File: src/rtl/vip_frame_source_pkg.sv
// Shared types and constants for the synthetic VIP frame source.
// Holds the FSM states, pattern codes and the noise LFSR definition.
package vip_src_pkg;

  typedef enum logic [1:0] {
    IDLE   = 2'd0,
    VS     = 2'd1,
    VBP    = 2'd2,
    ACTIVE = 2'd3
  } src_state_e;

  localparam logic [1:0] PAT_RAMP  = 2'd0;
  localparam logic [1:0] PAT_CHECK = 2'd1;
  localparam logic [1:0] PAT_DOTS  = 2'd2;
  localparam logic [1:0] PAT_FLAT  = 2'd3;

  localparam logic [15:0] LFSR_SEED = 16'hACE1;
  // Fibonacci taps 16,14,13,11 -> bits 15,13,12,10
  localparam logic [15:0] LFSR_TAPS = 16'hB400;

  function automatic logic [15:0] lfsr_next(input logic [15:0] s);
    return {s[14:0], ^(s & LFSR_TAPS)};
  endfunction

endpackage

File: src/rtl/vip_frame_source_if.sv
// Pixel stream bundle between the frame source and the morphology chain.
// No backpressure: the master drives one pixel per clock.
interface vip_frame_source_if;
  logic       post_frame_vsync;
  logic       post_frame_href;
  logic [7:0] post_img_Gray;
  logic       frame_done;

  modport master (
    output post_frame_vsync,
    output post_frame_href,
    output post_img_Gray,
    output frame_done
  );

  modport slave (
    input post_frame_vsync,
    input post_frame_href,
    input post_img_Gray,
    input frame_done
  );
endinterface

File: src/rtl/vip_pattern_gen.sv
// Combinational test-pattern lookup: (x, y, pattern) -> gray, with optional inversion.
// Only the coordinate bits the patterns depend on are passed in.
module vip_pattern_gen
  import vip_src_pkg::*;
(
  input  logic [7:0] i_x,
  input  logic [5:0] i_y,
  input  logic [1:0] i_pat,
  input  logic       i_noise_inv,
  output logic [7:0] o_gray
);

  logic [7:0] w_base;

  always_comb begin
    w_base = 8'h00;
    case (i_pat)
      PAT_RAMP:  w_base = i_x;
      PAT_CHECK: w_base = (i_x[5] ^ i_y[5]) ? 8'h00 : 8'hFF;
      PAT_DOTS:  w_base = (i_x[3:0] == 4'd0 && i_y[3:0] == 4'd0) ? 8'hFF : 8'h00;
      default:   w_base = 8'h80;
    endcase
  end

  assign o_gray = w_base ^ {8{i_noise_inv}};

endmodule

File: src/rtl/vip_frame_source.sv
// Synthetic vsync/href/gray frame source with four built-in test patterns.
// Define VIP_SRC_NOISE_EN to add LFSR-driven salt/pepper pixel inversion.
module vip_frame_source
  import vip_src_pkg::*;
#(
  parameter logic [9:0]  IMG_HDISP = 10'd640,
  parameter logic [9:0]  IMG_VDISP = 10'd480,
  parameter logic [10:0] H_BLANK   = 11'd160,
  parameter logic [9:0]  V_SYNC    = 10'd2,
  parameter logic [9:0]  V_BP      = 10'd33
) (
  input  logic               clk,
  input  logic               rst,
  input  logic               run,
  input  logic [1:0]         pattern_sel,
  output logic               busy,
  vip_frame_source_if.master src
);

  localparam logic [10:0] LINE = {1'b0, IMG_HDISP} + H_BLANK;

  src_state_e  r_state, w_state_nxt;
  logic [10:0] r_hcnt, w_hcnt_nxt;
  logic [9:0]  r_vcnt, w_vcnt_nxt;
  logic [1:0]  r_pat, w_pat_nxt;
  logic [9:0]  w_lim;
  logic        w_line_end, w_last_line;

  logic        r_busy, r_vsync, r_href, r_frame_done;
  logic [7:0]  r_gray;
  logic        w_busy_nxt, w_vsync_nxt, w_href_nxt, w_fd_nxt;
  logic [7:0]  w_gray_nxt, w_pat_gray;
  logic        w_noise_inv;

  // State register; outputs are registered from next-state values so they align with the state.
  always_ff @(posedge clk) begin
    if (rst) begin
      r_state      <= IDLE;
      r_hcnt       <= 11'd0;
      r_vcnt       <= 10'd0;
      r_pat        <= PAT_RAMP;
      r_busy       <= 1'b0;
      r_vsync      <= 1'b0;
      r_href       <= 1'b0;
      r_gray       <= 8'h00;
      r_frame_done <= 1'b0;
    end else begin
      r_state      <= w_state_nxt;
      r_hcnt       <= w_hcnt_nxt;
      r_vcnt       <= w_vcnt_nxt;
      r_pat        <= w_pat_nxt;
      r_busy       <= w_busy_nxt;
      r_vsync      <= w_vsync_nxt;
      r_href       <= w_href_nxt;
      r_gray       <= w_gray_nxt;
      r_frame_done <= w_fd_nxt;
    end
  end

  always_comb begin
    case (r_state)
      VS:      w_lim = V_SYNC;
      VBP:     w_lim = V_BP;
      default: w_lim = IMG_VDISP;
    endcase
  end

  assign w_line_end  = (r_hcnt == LINE - 11'd1);
  assign w_last_line = (r_vcnt == w_lim - 10'd1);

  always_comb begin
    w_state_nxt = r_state;
    w_hcnt_nxt  = r_hcnt;
    w_vcnt_nxt  = r_vcnt;
    w_pat_nxt   = r_pat;
    if (r_state == IDLE) begin
      if (run) begin
        w_state_nxt = VS;
        w_hcnt_nxt  = 11'd0;
        w_vcnt_nxt  = 10'd0;
        w_pat_nxt   = pattern_sel;
      end
    end else begin
      w_hcnt_nxt = w_line_end ? 11'd0 : r_hcnt + 11'd1;
      if (w_line_end) begin
        w_vcnt_nxt = w_last_line ? 10'd0 : r_vcnt + 10'd1;
        if (w_last_line) begin
          case (r_state)
            VS:  w_state_nxt = (V_BP == 10'd0) ? ACTIVE : VBP;
            VBP: w_state_nxt = ACTIVE;
            default: begin
              w_state_nxt = run ? VS : IDLE;
              if (run) w_pat_nxt = pattern_sel;
            end
          endcase
        end
      end
    end
  end

  vip_pattern_gen u_pattern_gen (
    .i_x         (w_hcnt_nxt[7:0]),
    .i_y         (w_vcnt_nxt[5:0]),
    .i_pat       (w_pat_nxt),
    .i_noise_inv (w_noise_inv),
    .o_gray      (w_pat_gray)
  );

  always_comb begin
    w_busy_nxt  = (w_state_nxt != IDLE);
    w_vsync_nxt = (w_state_nxt == VS);
    w_href_nxt  = (w_state_nxt == ACTIVE) && (w_hcnt_nxt < {1'b0, IMG_HDISP});
    w_fd_nxt    = (w_state_nxt == ACTIVE) && (w_vcnt_nxt == IMG_VDISP - 10'd1) &&
                  (w_hcnt_nxt == LINE - 11'd1);
    w_gray_nxt  = w_href_nxt ? w_pat_gray : 8'h00;
  end

`ifdef VIP_SRC_NOISE_EN
  logic [15:0] r_lfsr;

  // The value before the step decides the pixel about to be emitted.
  always_ff @(posedge clk) begin
    if (rst) begin
      r_lfsr <= LFSR_SEED;
    end else if (w_href_nxt) begin
      r_lfsr <= lfsr_next(r_lfsr);
    end
  end

  assign w_noise_inv = (r_lfsr[5:0] == 6'd0);
`else
  assign w_noise_inv = 1'b0;
`endif

  assign busy                 = r_busy;
  assign src.post_frame_vsync = r_vsync;
  assign src.post_frame_href  = r_href;
  assign src.post_img_Gray    = r_gray;
  assign src.frame_done       = r_frame_done;

endmodule

File: src/flat_wrapper.sv
// flat-port wrapper written by rule: the top's interface ports become plain ports
module vip_frame_source_flat import vip_src_pkg::*;
#(
  parameter logic [9:0]  IMG_HDISP = 10'd640,
  parameter logic [9:0]  IMG_VDISP = 10'd480,
  parameter logic [10:0] H_BLANK   = 11'd160,
  parameter logic [9:0]  V_SYNC    = 10'd2,
  parameter logic [9:0]  V_BP      = 10'd33
)
  (clk, rst, run, pattern_sel, busy, src_post_frame_vsync, src_post_frame_href, src_post_img_Gray, src_frame_done);
  vip_frame_source_if src_i ();
  input  logic clk;
  input  logic rst;
  input  logic run;
  input  logic [1:0] pattern_sel;
  output logic busy;
  output wire logic [$bits(src_i.post_frame_vsync)-1:0] src_post_frame_vsync;
  output wire logic [$bits(src_i.post_frame_href)-1:0] src_post_frame_href;
  output wire logic [$bits(src_i.post_img_Gray)-1:0] src_post_img_Gray;
  output wire logic [$bits(src_i.frame_done)-1:0] src_frame_done;
  assign src_post_frame_vsync = src_i.post_frame_vsync;
  assign src_post_frame_href = src_i.post_frame_href;
  assign src_post_img_Gray = src_i.post_img_Gray;
  assign src_frame_done = src_i.frame_done;
  vip_frame_source #(.IMG_HDISP(IMG_HDISP), .IMG_VDISP(IMG_VDISP), .H_BLANK(H_BLANK), .V_SYNC(V_SYNC), .V_BP(V_BP)) u_core (.clk(clk), .rst(rst), .run(run), .pattern_sel(pattern_sel), .busy(busy), .src(src_i));
endmodule
File: config.mk
export PLATFORM = ihp-sg13g2
export DESIGN_NAME = vip_frame_source_flat
export DESIGN_NICKNAME = d
export VERILOG_FILES = /design/src/rtl/vip_frame_source_pkg.sv /design/src/rtl/vip_frame_source_if.sv /design/src/rtl/vip_pattern_gen.sv /design/src/rtl/vip_frame_source.sv /design/src/flat_wrapper.sv
export SDC_FILE = /design/constraint.sdc
export NUM_CORES = 1
export LEC_CHECK = 0
export ABC_AREA = 1
export BUFFER_PORTS_ARGS = -buffer_cell sg13g2_buf_2
export CORE_MARGIN = 22
export CORE_UTILIZATION = 55
export DETAILED_ROUTE_END_ITERATION = 6
export PLACE_DENSITY = 0.84
export SLEW_MARGIN = 40
export SYNTH_ARGS = -nofsm -noshare
export SYNTH_HDL_FRONTEND = slang
export SYNTH_SLANG_ARGS = --single-unit
export TNS_END_PERCENT = 10
File: constraint.sdc
create_clock -name clk -period 3.4 [get_ports clk]
set_input_delay 0.68 -clock clk [delete_from_list [all_inputs] [get_ports clk]]
set_output_delay 0.68 -clock clk [all_outputs]
set_load 0.01 [all_outputs]
# Yosys cells after proc, flatten, opt, wreduce, memory -nomap -nowiden
# Cells that the tools add are included.
[word_totals]
memories = 0
reg_bits = 37
in_bits = 5
word_cells = 58
mem_bits_rw = 0
rom_bits = 0
output_inout_bits = 12
latchBits = 0
[op_classes]
n_mux = 22
shifts = 0
n_addsub = 3
magnitude_cmp = 1
div_mod_pow = 0
bitwise_logic = 2
n_mul = 0
eq_ne = 10
n_reduce_logical = 11
[op_table]
columns = ["operator", "n"]
rows = [
  ["10-bit 2-to-1 mux", 4],
  ["11-bit 2-to-1 mux", 3],
  ["8-bit one-hot mux with 3 select lines", 1],
  ["11-bit by 10-bit == test with 1-bit output (second input constant)", 2],
  ["2-bit 2-to-1 mux", 9],
  ["9-bit one-hot mux with 2 select lines", 1],
  ["8-bit 2-to-1 mux", 2],
  ["11-bit by 1-bit adder with 11-bit output (second input constant)", 1],
  ["11-bit by 10-bit < comparator with 1-bit output (second input constant)", 1],
  ["10-bit by 1-bit adder with 10-bit output (second input constant)", 1],
  ["10-bit == test", 1],
  ["10-bit by 9-bit == test with 1-bit output (second input constant)", 1],
  ["9-bit by 1-bit subtractor with 10-bit output (second input constant)", 1],
  ["4-bit zero test", 2],
  ["2-bit by 1-bit == test with 1-bit output (second input constant)", 3],
  ["2-bit == test (second input constant)", 3],
  ["1-bit logical AND", 4],
  ["2-bit zero test", 2],
  ["2-bit one-hot mux with 2 select lines", 1],
  ["2-bit OR reduction", 2],
  ["2-bit nonzero test", 1],
  ["1-bit 2-to-1 mux", 1],
  ["1-bit NOT", 1],
  ["1-bit XOR", 1],
]

# Longest topological paths before layout
# Gate-level depths: netlist of run 1.
[depth]
ltp_word = 11
mapped_depth = 16

# Hierarchy
# Synthesis of run 1 repeated with hierarchy kept, for this count alone.
[hier_totals]
hier_cells = 353
hier_area_um2 = 4427.1
[modules_own_cells]
columns = ["module", "n_inst", "seq_area_each_um2", "area_per_inst_um2", "cells_each"]
rows = [
  ["vip_frame_source", 1, 1812.6, 3891.8, 293],
  ["vip_pattern_gen", 1, 0.0, 535.2, 60],
]

# Worst setup path after synthesis of run 1
# Ideal clock, no wire load.
[synth_timing]
path_kind = "in2reg"
from = "in run"
to = "reg u_core.r_gray[0], in the netlist u_core.src.post_img_Gray[0]"
path_buffers = 0
stages = 10
slack_ps = 1781
required_time_ps = 3269
t_arrival_ps = 1488
path_cell_list = "nand2_1 > nand2_1 > a21oi_1 > nor4_1 > nand2_1 > nor2_1 > nand2_1 > nand2_1 > nand2_2 > a21oi_1"
[synth_between]
elab_chain_cells = 9
word_cells_on_any_way = 30
classes_between = "order compare (1); eq/ne (3); mux (18); bitwise (2); reduce/logical (6)"
[synth_lines]
columns = ["item", "line_no", "source"]
rows = [
  ["start: declaration", "flat_wrapper.sv:14", "input logic run;"],
  ["branches (longest 9 deep; another with 11-bit by 10-bit < comparator with 1-bit output)", "n/a", ""],
  ["end signal: assignment", "vip_frame_source.sv:55", "r_gray <= w_gray_nxt;"],
  ["end: declaration", "vip_frame_source.sv:30", "logic [7:0] r_gray;"],
]
# Several ways; the timed one is not identified.
# A chain may end at the register's enable or synchronous reset.

# Worst setup path in the final report of run 1
[layout_timing]
from = "reg u_core.r_hcnt[0]"
to = "reg u_core.r_gray[2], in the netlist u_core.src.post_img_Gray[2]"
[layout_between]
elab_chain_cells = 7
word_cells_on_any_way = 26
classes_between = "add/sub (1); order compare (1); eq/ne (4); mux (12); bitwise (2); reduce/logical (6)"
[layout_lines]
columns = ["item", "line_no", "source"]
rows = [
  ["start: declaration", "vip_frame_source.sv:23", "logic [10:0] r_hcnt, w_hcnt_nxt;"],
  ["start signal: assignment", "vip_frame_source.sv:49", "r_hcnt <= w_hcnt_nxt;"],
  ["11-bit by 1-bit adder with 11-bit output / 11-bit by 10-bit == test with 1-bit output (equally long branches)", "vip_frame_source.sv:84, vip_frame_source.sv:68", ""],
  ["11-bit 2-to-1 mux, or another cell as far along", "vip_frame_source.sv:84", "w_hcnt_nxt = w_line_end ? 11'd0 : r_hcnt + 11'd1;"],
  ["11-bit 2-to-1 mux, or another cell as far along", "vip_frame_source.sv:76", "if (r_state == IDLE) begin"],
  ["11-bit by 10-bit < comparator with 1-bit output, or another cell as far along", "vip_frame_source.sv:112", "w_href_nxt = (w_state_nxt == ACTIVE) && (w_hcnt_nxt < {1'b0, IMG_HDISP});"],
  ["1-bit logical AND (on tied branches)", "vip_frame_source.sv:112, vip_pattern_gen.sv:20", ""],
  ["1-bit NOT (no source line) / 8-bit 2-to-1 mux (equally long branches)", "n/a", ""],
  ["2-bit OR reduction (no source line) / 8-bit one-hot mux with 3 select lines (equally long branches)", "n/a", ""],
]
# Parallel ways exist; a longest one is shown, timed or not.

==> results.cfg, run 1 <==
[detailed_routing]
remaining_drc_errors = 0
antenna_left = 0
wl_per_cell_um = 19.1
avgViaCountPerCell = 5.34
wl_metal3_um = 2840
detail_route.first_pass.iterations = 4
drt_iter0_markers = 144
num_vias = 1849
drt_wl_total_um = 6610
metal2_length_um = 3350
wl_metal4_um = 418

[critical_path]
r2r-end = u_core.src.post_img_Gray[2]$_SDFF_PP0_
crit_required_ps = 3490
startpoint = u_core.r_hcnt[0]$_SDFF_PP0_
crit_end = u_core.src.post_img_Gray[2]$_SDFF_PP0_
timing.rr.start = u_core.r_hcnt[0]$_SDFF_PP0_
critPathMaxFanout = 7
arrival_ps = 1890
critPathCaptureType = flop
worstSetupPathType = flop to flop
cp-start-kind = flop
reg2reg_slack_ps = 1600
ff2ff_path_depth = 10

[placement]
pre_cts_ws_ps = 1400
port_buffers = 16
hpwl_um = 5340
place_congestion = 0.473

[run_status]
status = complete, no violations

[clock_tree]
htree_levels = 3
cts_setup_buffers = 0
cts-buffers-inserted = 9
cts_buffer_depth = 2
cts_tree = done
cts_num_sinks = 37
clk_latency_ps = 230
cts_resized = 0
clkTransAtPathRegs_ps = 40
root_buffer = buf_4
ctsHoldBuffers = 0

[die]
die-width_um = 127
rows = 21
die_h_um = 127
die_area_um2 = 16000
io-pin-count = 17
design.core.area_um2 = 6520
n_tap_cell = 0
start_util_pct = 57.6

[finish]
fin_nets = 350
antenna_cells = 0
post_route_cells_drive_above_1_share_pct = 10.7
nFillCells = 361
syn_to_final_growth_pct = 14.7
final_core_util_pct = 66.1

[timing]
fanout_violations = 0
hold_viol = 0
drv_slew = 0
hold_slack_ps = 370
finalWorstSetupSlack_ps = 1600
clock_skew_ps = 6.87
worstMarginPinSlew_ps = 277
fin_setup_tns_ps = 0
rsz0062_at_grt = no
setup_viol = 0
relSlewSlack_pct = 88.9
finalCritPeriodShare_pct = 53.1
timing.final.crit_period_ps = 1800
fmax_mhz = 554

[grt]
track_usage_pct = 6.05
grt_pass1_vias = 1812
antenna_found_initial = 0
grt_max_degree = 9
grt_overflow = 0
grt_pass1_wl_um = 10600

[synthesis]
yosysWarnings = 1
yosys.area.top_type = dfrbpq_1
synthFlopType = dfrbpq_1
seq_area_frac_synth_pct = 48.3
post-synth-top-count-cell = nand2_1
ys_seq_elements = 37
syn_area_um2 = 3750
synth_commonest_cells = nand2_1 (64), nor2_1 (49), dfrbpq_1 (37), inv_1 (37), a21oi_1 (20)
synth_cell_types = 24
ys_top_cells_by_area = dfrbpq_1 (48%), nand2_1 (12%), nor2_1 (9.5%)
syn_inst = 282
syn_avg_cell_area_um2 = 13.3
yosysTopAreaCellShare_pct = 48.3

[power_and_ir_drop]
p_leak_nw = 149
finalPower_mw = 0.845
vdd_drop_max_mv = 2.00
p_per_area_nw_per_um2 = 196

[worst_hold_path]
min_path_type = flop to flop
min_path_cells = 2

[job]
max-cap-violations = 0
[placed cells by master (no fill, tap or decap)]
master / Yosys / final
nand2_1: 64 / 64
nor2_1: 49 / 49
inv_1: 37 / 40
dfrbpq_1: 37 / 37
tiehi: 1 / 37
a21oi_1: 20 / 20
o21ai_1: 16 / 16
buf_2: 0 / 16
nand3_1: 11 / 11
buf_4: 0 / 9
and2_1: 6 / 6
nor2b_1: 6 / 6
nand2_2: 6 / 6
nand2b_1: 6 / 6
nor2_2: 4 / 4
nor3_1: 3 / 3
nor4_1: 3 / 3
nand4_1: 3 / 3
xnor2_1: 2 / 2
buf_1: 2 / 2
a22oi_1: 1 / 1
a21o_1: 1 / 1
a221oi_1: 1 / 1
or2_2: 1 / 1
nand2b_2: 1 / 1
nand3b_1: 1 / 1
[flip-flops by register name (all words and copies together) (netlist names)]
name / count
u_core.busy: 1
u_core.r_hcnt: 11
u_core.r_pat: 2
u_core.r_state: 2
u_core.r_vcnt: 10
u_core.src.frame_done: 1
u_core.src.post_frame_href: 1
u_core.src.post_frame_vsync: 1
u_core.src.post_img_Gray: 8
[worst min-delay path by stage]
stage	from	endpoint	slack, ps
2_1_floorplan	u_core.r_vcnt[5]$_SDFF_PP0_	u_core.r_vcnt[5]$_SDFF_PP0_	310
3_3_place_gp	u_core.r_vcnt[5]$_SDFF_PP0_	u_core.r_vcnt[5]$_SDFF_PP0_	360
3_5_place_dp	u_core.r_vcnt[5]$_SDFF_PP0_	u_core.r_vcnt[5]$_SDFF_PP0_	350
4_1_cts	u_core.r_vcnt[5]$_SDFF_PP0_	u_core.r_vcnt[5]$_SDFF_PP0_	370
5_1_grt	u_core.r_vcnt[5]$_SDFF_PP0_	u_core.r_vcnt[5]$_SDFF_PP0_	410
6_report	u_core.r_vcnt[5]$_SDFF_PP0_	u_core.r_vcnt[5]$_SDFF_PP0_	370
[final cells by class]
class / count / area [um2] / share of cell area, %
Sequential cell: 37 / 1810 / 42.1
Multi-Input combinational cell: 205 / 1720 / 39.9
Tie cell: 37 / 269 / 6.24
Inverter: 37 / 201 / 4.68
Timing Repair Buffer: 18 / 160 / 3.71
Clock buffer: 9 / 131 / 3.03
Clock inverter: 3 / 16.3 / 0.379
[worst max-delay path, stage by stage, from the launching register on]
cell,delay [ps]
dfrbpq_1,210
nand3_1,110
nor2_2,150
nand2_2,140
nor2_2,100
nand2_2,100
o21ai_1,210
nand2_1,170
nor2_1,120
nand3_1,240
a21oi_1,130
[routing by layer]
layer	share of wire, %	vias up	global-route usage [%]
Metal5	0	-	0
Metal3	43	63	9.23
Metal1	-	1006	-
Metal4	6.3	0	0
Metal2	51	780	15.8
[kinds of logic (layout without fill, tap and decap cells)]
kind of cell / count (synthesis) / in the layout / share of synthesized area, %
AO/OA/AOI/OAI: 39 / 39 / 9.72
XOR/XNOR: 2 / 2 / 0.774
buffers and inverters: 39 / 67 / 5.75
flip-flops: 37 / 37 / 48.3
other: 1 / 37 / 0.193
AND/OR/NAND/NOR: 164 / 164 / 35.3
[report_power, final]
part / switching [mW] / internal [mW] / total, mW
sequential: 0.00211 / 0.594 / 0.596
combinational: 0.0355 / 0.0133 / 0.0488
clock: 0.100 / 0.0995 / 0.200
[metrics by stage]
stage               instances  instance area [um2]
global placement          334                 4160
floorplan                 318                 4010
detailed placement        334                 4160
CTS                       346                 4310
global route              346                 4310
finish                    346                 4310
(Power assumes the default switching activity.)
==> inputs of run 2 (changes only) <==
==> constraint.sdc (replaced) <==
create_clock -name clk -period 1.9 [get_ports clk]
set_input_delay 0.38 -clock clk [delete_from_list [all_inputs] [get_ports clk]]
set_output_delay 0.38 -clock clk [all_outputs]
set_load 0.01 [all_outputs]
==> run 2 against run 1 <==
Net effect: routed wire length rose by 6.2%; setup slack got worse by 1500 ps; register-to-register slack got worse by 1500 ps; largest cell class unchanged; cell count rose by 1.7%.
==> results.cfg, run 2 (synthesized netlist as in run 1, its figures left out) <==
[run_status]
status = complete, no violations

[power_and_ir_drop]
p_comb_share_pct = 6.0
p_per_area_nw_per_um2 = 348
switchingPower_mw = 0.251
intPower_mw = 1.27
p_seq_share_pct = 70.3
p_leak_nw = 147
finalPower_mw = 1.52
clkPwrFrac_pct = 23.7
p_sw_share_pct = 16.5
vdd_drop_max_mv = 5.59

[detailed_routing]
antenna_left = 0
drt_iter0_markers = 94
avgViaCountPerCell = 5.43
detail_route.first_pass.iterations = 4
num_vias = 1912
drt_wl_total_um = 7030
remaining_drc_errors = 0
wl_per_cell_um = 20.0

[die]
rows = 21
n_tap_cell = 0
die_area_um2 = 16000
die-width_um = 127
start_util_pct = 57.6
design.core.area_um2 = 6520
io-pin-count = 17
die_h_um = 127

[timing]
finalWorstSetupSlack_ps = 144
finalCritPeriodShare_pct = 92.4
fin_setup_tns_ps = 0
fmax_mhz = 569
fanout_violations = 0
drv_slew = 0
clock_skew_ps = 10.0
setup_viol = 0
rsz0062_at_grt = no
timing.final.crit_period_ps = 1760
relSlewSlack_pct = 89.4
hold_viol = 0
worstMarginPinSlew_ps = 266

[clock_tree]
cts_buffer_depth = 2
cts_tree = done
cts-buffers-inserted = 9
clk_latency_ps = 230
htree_levels = 3
cts_num_sinks = 37
clkTransAtPathRegs_ps = 40
root_buffer = buf_4

[worst_hold_path]
min_to = u_core.r_vcnt[0]$_SDFF_PP0_
min_path_cells = 2
min_path_type = input port to flop
hp-start = rst

[critical_path]
critPathCaptureType = flop
worstSetupPathType = flop to flop
reg2reg_slack_ps = 140
r2r-end = u_core.src.post_img_Gray[1]$_SDFF_PP0_
crit_required_ps = 1990
cp-start-kind = flop
timing.rr.start = u_core.r_hcnt[0]$_SDFF_PP0_
startpoint = u_core.r_hcnt[0]$_SDFF_PP0_
arrival_ps = 1850
max_stage_delay_ps = 220
critPathTopFamily = simple AND/OR/NAND/NOR gates
crit_top_cell = nand2_2
critPathMaxFanout = 6
crit_chain = nand3_1 -> nor2_2 -> nand2_2 -> nor2_2 -> nand2_2 -> nand2_2 -> nand2_2 -> o21ai_1 -> nand2b_2 -> nand3_1 -> buf_4 -> a21oi_1
cp_slowest_cell = dfrbpq_1
ff2ff_path_depth = 12
path_buf_inv = 1

[finish]
regMostFlops = u_core.r_hcnt
post_route_cells_drive_above_1_share_pct = 11.1
layout.area.seq_um2 = 1810
layout_commonest_cell = nand2_1
layout_common_cells = nand2_1 (63), nor2_1 (49), inv_1 (40)
largest_reg_flops = 11
antenna_cells = 0
syn_to_final_growth_pct = 16.2
fin_nets = 356
finalNonFillerCells = 352
multiInputGateArea_um2 = 1720
nFillCells = 354

[grt]
antenna_found_initial = 0
track_usage_pct = 6.39
grt_max_degree = 9
grt_pass1_vias = 1912
grt_overflow = 0
grt_pass1_wl_um = 11300

[placement]
hpwl_um = 5610
pre_cts_ws_ps = 87.2
dp.cells = 338
place_congestion = 0.474
port_buffers = 16

[job]
max-cap-violations = 0
run 2: cell count changes in the layout (fill, tap and decap cells not counted), sizes merged:
cell | before | now
buf | 27 | 33
run 2: worst register-to-register path, stage delays in order (launching register included):
cell	delay, ps
dfrbpq_1	220
nand3_1	110
nor2_2	140
nand2_2	120
nor2_2	90
nand2_2	110
nand2_2	60
nand2_2	100
o21ai_1	220
nand2b_2	170
nand3_1	100
buf_4	110
a21oi_1	90
run 2: metal layers:
layer   global-route usage (%)  routed length [um]  vias up
Metal3                    10.1                3040       60
Metal1                       -                   -     1018
Metal2                    16.3                3630      831
Metal5                       0                  10        -
Metal4                       0                 351        3
run 2: how the worst max path moves through the flow:
| stage | to | slack, ps | cells past startpoint |
|---|---|---|---|
| after global placement | u_core.src.post_img_Gray[2]$_SDFF_PP0_ | 100 | 11 |
| after detailed placement | u_core.src.post_img_Gray[1]$_SDFF_PP0_ | 90 | 11 |
| final | u_core.src.post_img_Gray[1]$_SDFF_PP0_ | 140 | 12 |
| after floorplan | u_core.src.post_img_Gray[0]$_SDFF_PP0_ | 470 | 11 |
| after CTS | u_core.src.post_img_Gray[1]$_SDFF_PP0_ | 70 | 11 |
| after global routing | u_core.src.post_img_Gray[1]$_SDFF_PP0_ | 5 | 12 |
run 2: power by group through the flow:
stage | Clock [mW] | Combinational, mW | Sequential, mW
after CTS | 0.368 | 0.0875 | 1.07
after floorplan | 0 | 0.0621 | 1.08
after global routing | 0.396 | 0.102 | 1.07
after detailed placement | 0 | 0.0870 | 1.08
after global placement | 0 | 0.0857 | 1.08
final | 0.360 | 0.0909 | 1.07
run 2: cell type report:
type,count,share of cell area (%)
flip-flops and latches,37,41.6
multi-input cells,205,39.5
tie cells,37,6.16
repair buffers,24,4.83
inverters,37,4.62
clock buffers,9,3.00
clock inverters,3,0.375
run 2: repair_timing:
| action | CTS | global route |
|---|---|---|
| setup buffers | 0 | 2 |
| resized for setup | 0 | 1 |
| endpoints found under the setup margin | 0 | 7 |
| hold buffers | 0 | 0 |
run 2: stage by stage:
step / area (um2) / util [%] / hold slack [ps]
after floorplan: 4010 / - / 311
after global placement: 4190 / 64.3 / 335
after detailed placement: 4190 / 64.3 / 348
after CTS: 4330 / 66.5 / 324
after global routing: 4360 / 66.9 / 322
final: 4360 / 66.9 / 331
==> inputs of run 3 (changes only) <==
--- a/config.mk
+++ b/config.mk
@@ -7,7 +7,7 @@
 export LEC_CHECK = 0
 export ABC_AREA = 1
 export BUFFER_PORTS_ARGS = -buffer_cell sg13g2_buf_2
-export CORE_MARGIN = 22
+export CORE_MARGIN = 20
 export CORE_UTILIZATION = 55
 export DETAILED_ROUTE_END_ITERATION = 6
 export PLACE_DENSITY = 0.84
==> run 3 against run 2 <==
Net effect: sequential cell count did not move; setup slack got worse by 13 ps; critical path type unchanged; clock skew barely moved; worst hold slack got worse by 11 ps; die area fell by 6.2%; routed wire length fell by 4.7%; via count barely moved; utilization barely moved; sequential share of layout area barely moved; largest cell class unchanged; cell count fell by 0.57%.
==> results.cfg, run 3 (synthesized netlist as in run 1, its figures left out) <==
[finish]
post_route_cells_drive_above_1_share_pct = 12.0
multiInputGateArea_um2 = 1730
nFillCells = 339
final_core_util_pct = 66.9
layout_commonest_cell = nand2_1
antenna_cells = 0
layout_common_cells = nand2_1 (63), nor2_1 (48), inv_1 (39)
layout.area.seq_um2 = 1810
largest_reg_flops = 11
regMostFlops = u_core.r_hcnt
syn_to_final_growth_pct = 16.2
fin_nets = 354

[clock_tree]
htree_levels = 3
cts_num_sinks = 37
ctsHoldBuffers = 0
clkTransAtPathRegs_ps = 50
root_buffer = buf_4
cts_tree = done
cts-buffers-inserted = 9
cts_buffer_depth = 2
clk_latency_ps = 230

[timing]
rsz0062_at_grt = no
clock_skew_ps = 9.88
timing.final.crit_period_ps = 1770
setup_viol = 0
relSlewSlack_pct = 88.8
finalCritPeriodShare_pct = 93.1
fin_setup_tns_ps = 0
drv_slew = 0
worstMarginPinSlew_ps = 281
fmax_mhz = 565
fanout_violations = 0
hold_viol = 0

[detailed_routing]
highest_layer = Metal4
drt_iter0_markers = 111
antenna_left = 0
wl_per_cell_um = 19.1
wl_metal3_um = 3000
num_vias = 1911
wl_metal4_um = 254
avgViaCountPerCell = 5.46
remaining_drc_errors = 0
metal2_length_um = 3440
detail_route.first_pass.iterations = 4
drt_wl_total_um = 6690

[critical_path]
reg2reg_slack_ps = 130
cp-start-kind = flop
critPathCaptureType = flop
cp_slowest_cell = o21ai_1
arrival_ps = 1860
critPathMaxFanout = 7
ff2ff_path_depth = 12
max_stage_delay_ps = 230
crit_required_ps = 1990
crit_chain = nand3_1 -> nor2_2 -> nand2_2 -> nor2_2 -> nand2_2 -> nand2_2 -> nand2_2 -> o21ai_1 -> nand2b_2 -> nand3_1 -> buf_4 -> a21oi_1
worstSetupPathType = flop to flop
path_depth = 12
path_buf_inv = 1
crit_top_cell = nand2_2
critPathTopFamily = simple AND/OR/NAND/NOR gates

[placement]
hpwl_um = 5320
port_buffers = 16
place_congestion = 0.485

[grt]
antenna_found_initial = 0
track_usage_pct = 6.22
grt_pass1_wl_um = 10600
grt_overflow = 0
grt_pass1_vias = 1849
grt_max_degree = 9

[run_status]
status = complete, no violations

[die]
die_area_um2 = 15000
io-pin-count = 17
design.core.area_um2 = 6520
rows = 21
start_util_pct = 57.6
n_tap_cell = 0
die-width_um = 123
die_h_um = 123

[job]
max-cap-violations = 0

[power_and_ir_drop]
vdd_drop_max_mv = 2.41
p_leak_nw = 150
p_sw_share_pct = 16.4
switchingPower_mw = 0.248
p_comb_share_pct = 6.1
p_seq_share_pct = 70.4
p_per_area_nw_per_um2 = 347
clkPwrFrac_pct = 23.5
intPower_mw = 1.27

[worst_hold_path]
min_path_cells = 2
min_path_type = input port to flop
run 3: through the flow:
step | total power [mW] | setup WS (ps) | instances | cell area (um2) | hold WS, ps
finish | 1.52 | 131 | 350 | 4360 | 321
global route | 1.57 | 13.3 | 350 | 4360 | 313
CTS | 1.52 | 52.9 | 349 | 4330 | 314
detailed placement | 1.17 | 76.1 | 337 | 4180 | 339
global placement | 1.17 | 98.6 | 337 | 4180 | 330
floorplan | 1.14 | 473 | 318 | 4010 | 311
run 3: layout make-up:
| cell class | instances | area share, % |
|---|---|---|
| clock inverter | 3 | 0.374 |
| inverter | 37 | 4.66 |
| tie | 37 | 6.16 |
| sequential | 37 | 41.6 |
| multi-input combinational | 205 | 39.8 |
| timing repair buffer | 22 | 4.49 |
| clock buffer | 9 | 3.00 |
run 3: per-layer routing:
layer	global-route usage [%]	vias up
Metal3	10.0	45
Metal1	-	1015
Metal5	0	-
Metal4	0	0
Metal2	15.6	851
run 3: path summary, 6_finish.rpt:
kind                                from                                endpoint
max reg2reg  u_core.r_hcnt[4]$_SDFF_PP0_  u_core.src.post_img_Gray[3]$_SDFF_PP0_
min reg2reg  u_core.r_vcnt[5]$_SDFF_PP0_             u_core.r_vcnt[5]$_SDFF_PP0_
min                                  rst             u_core.r_vcnt[0]$_SDFF_PP0_
max          u_core.r_hcnt[4]$_SDFF_PP0_  u_core.src.post_img_Gray[3]$_SDFF_PP0_
run 3: power by group through the flow:
| stage | logic (mW) | registers [mW] | clock network [mW] |
|---|---|---|---|
| after floorplan | 0.0621 | 1.08 | 0 |
| after CTS | 0.0881 | 1.07 | 0.367 |
| after global placement | 0.0866 | 1.08 | 0 |
| after global routing | 0.104 | 1.07 | 0.400 |
| after detailed placement | 0.0877 | 1.08 | 0 |
| final | 0.0926 | 1.07 | 0.356 |
run 3: what timing repair did:
action                                  4_1_cts  5_1_grt
endpoints found under the setup margin        0        9
setup buffers                                 0        1
gates resized for setup                       0        4
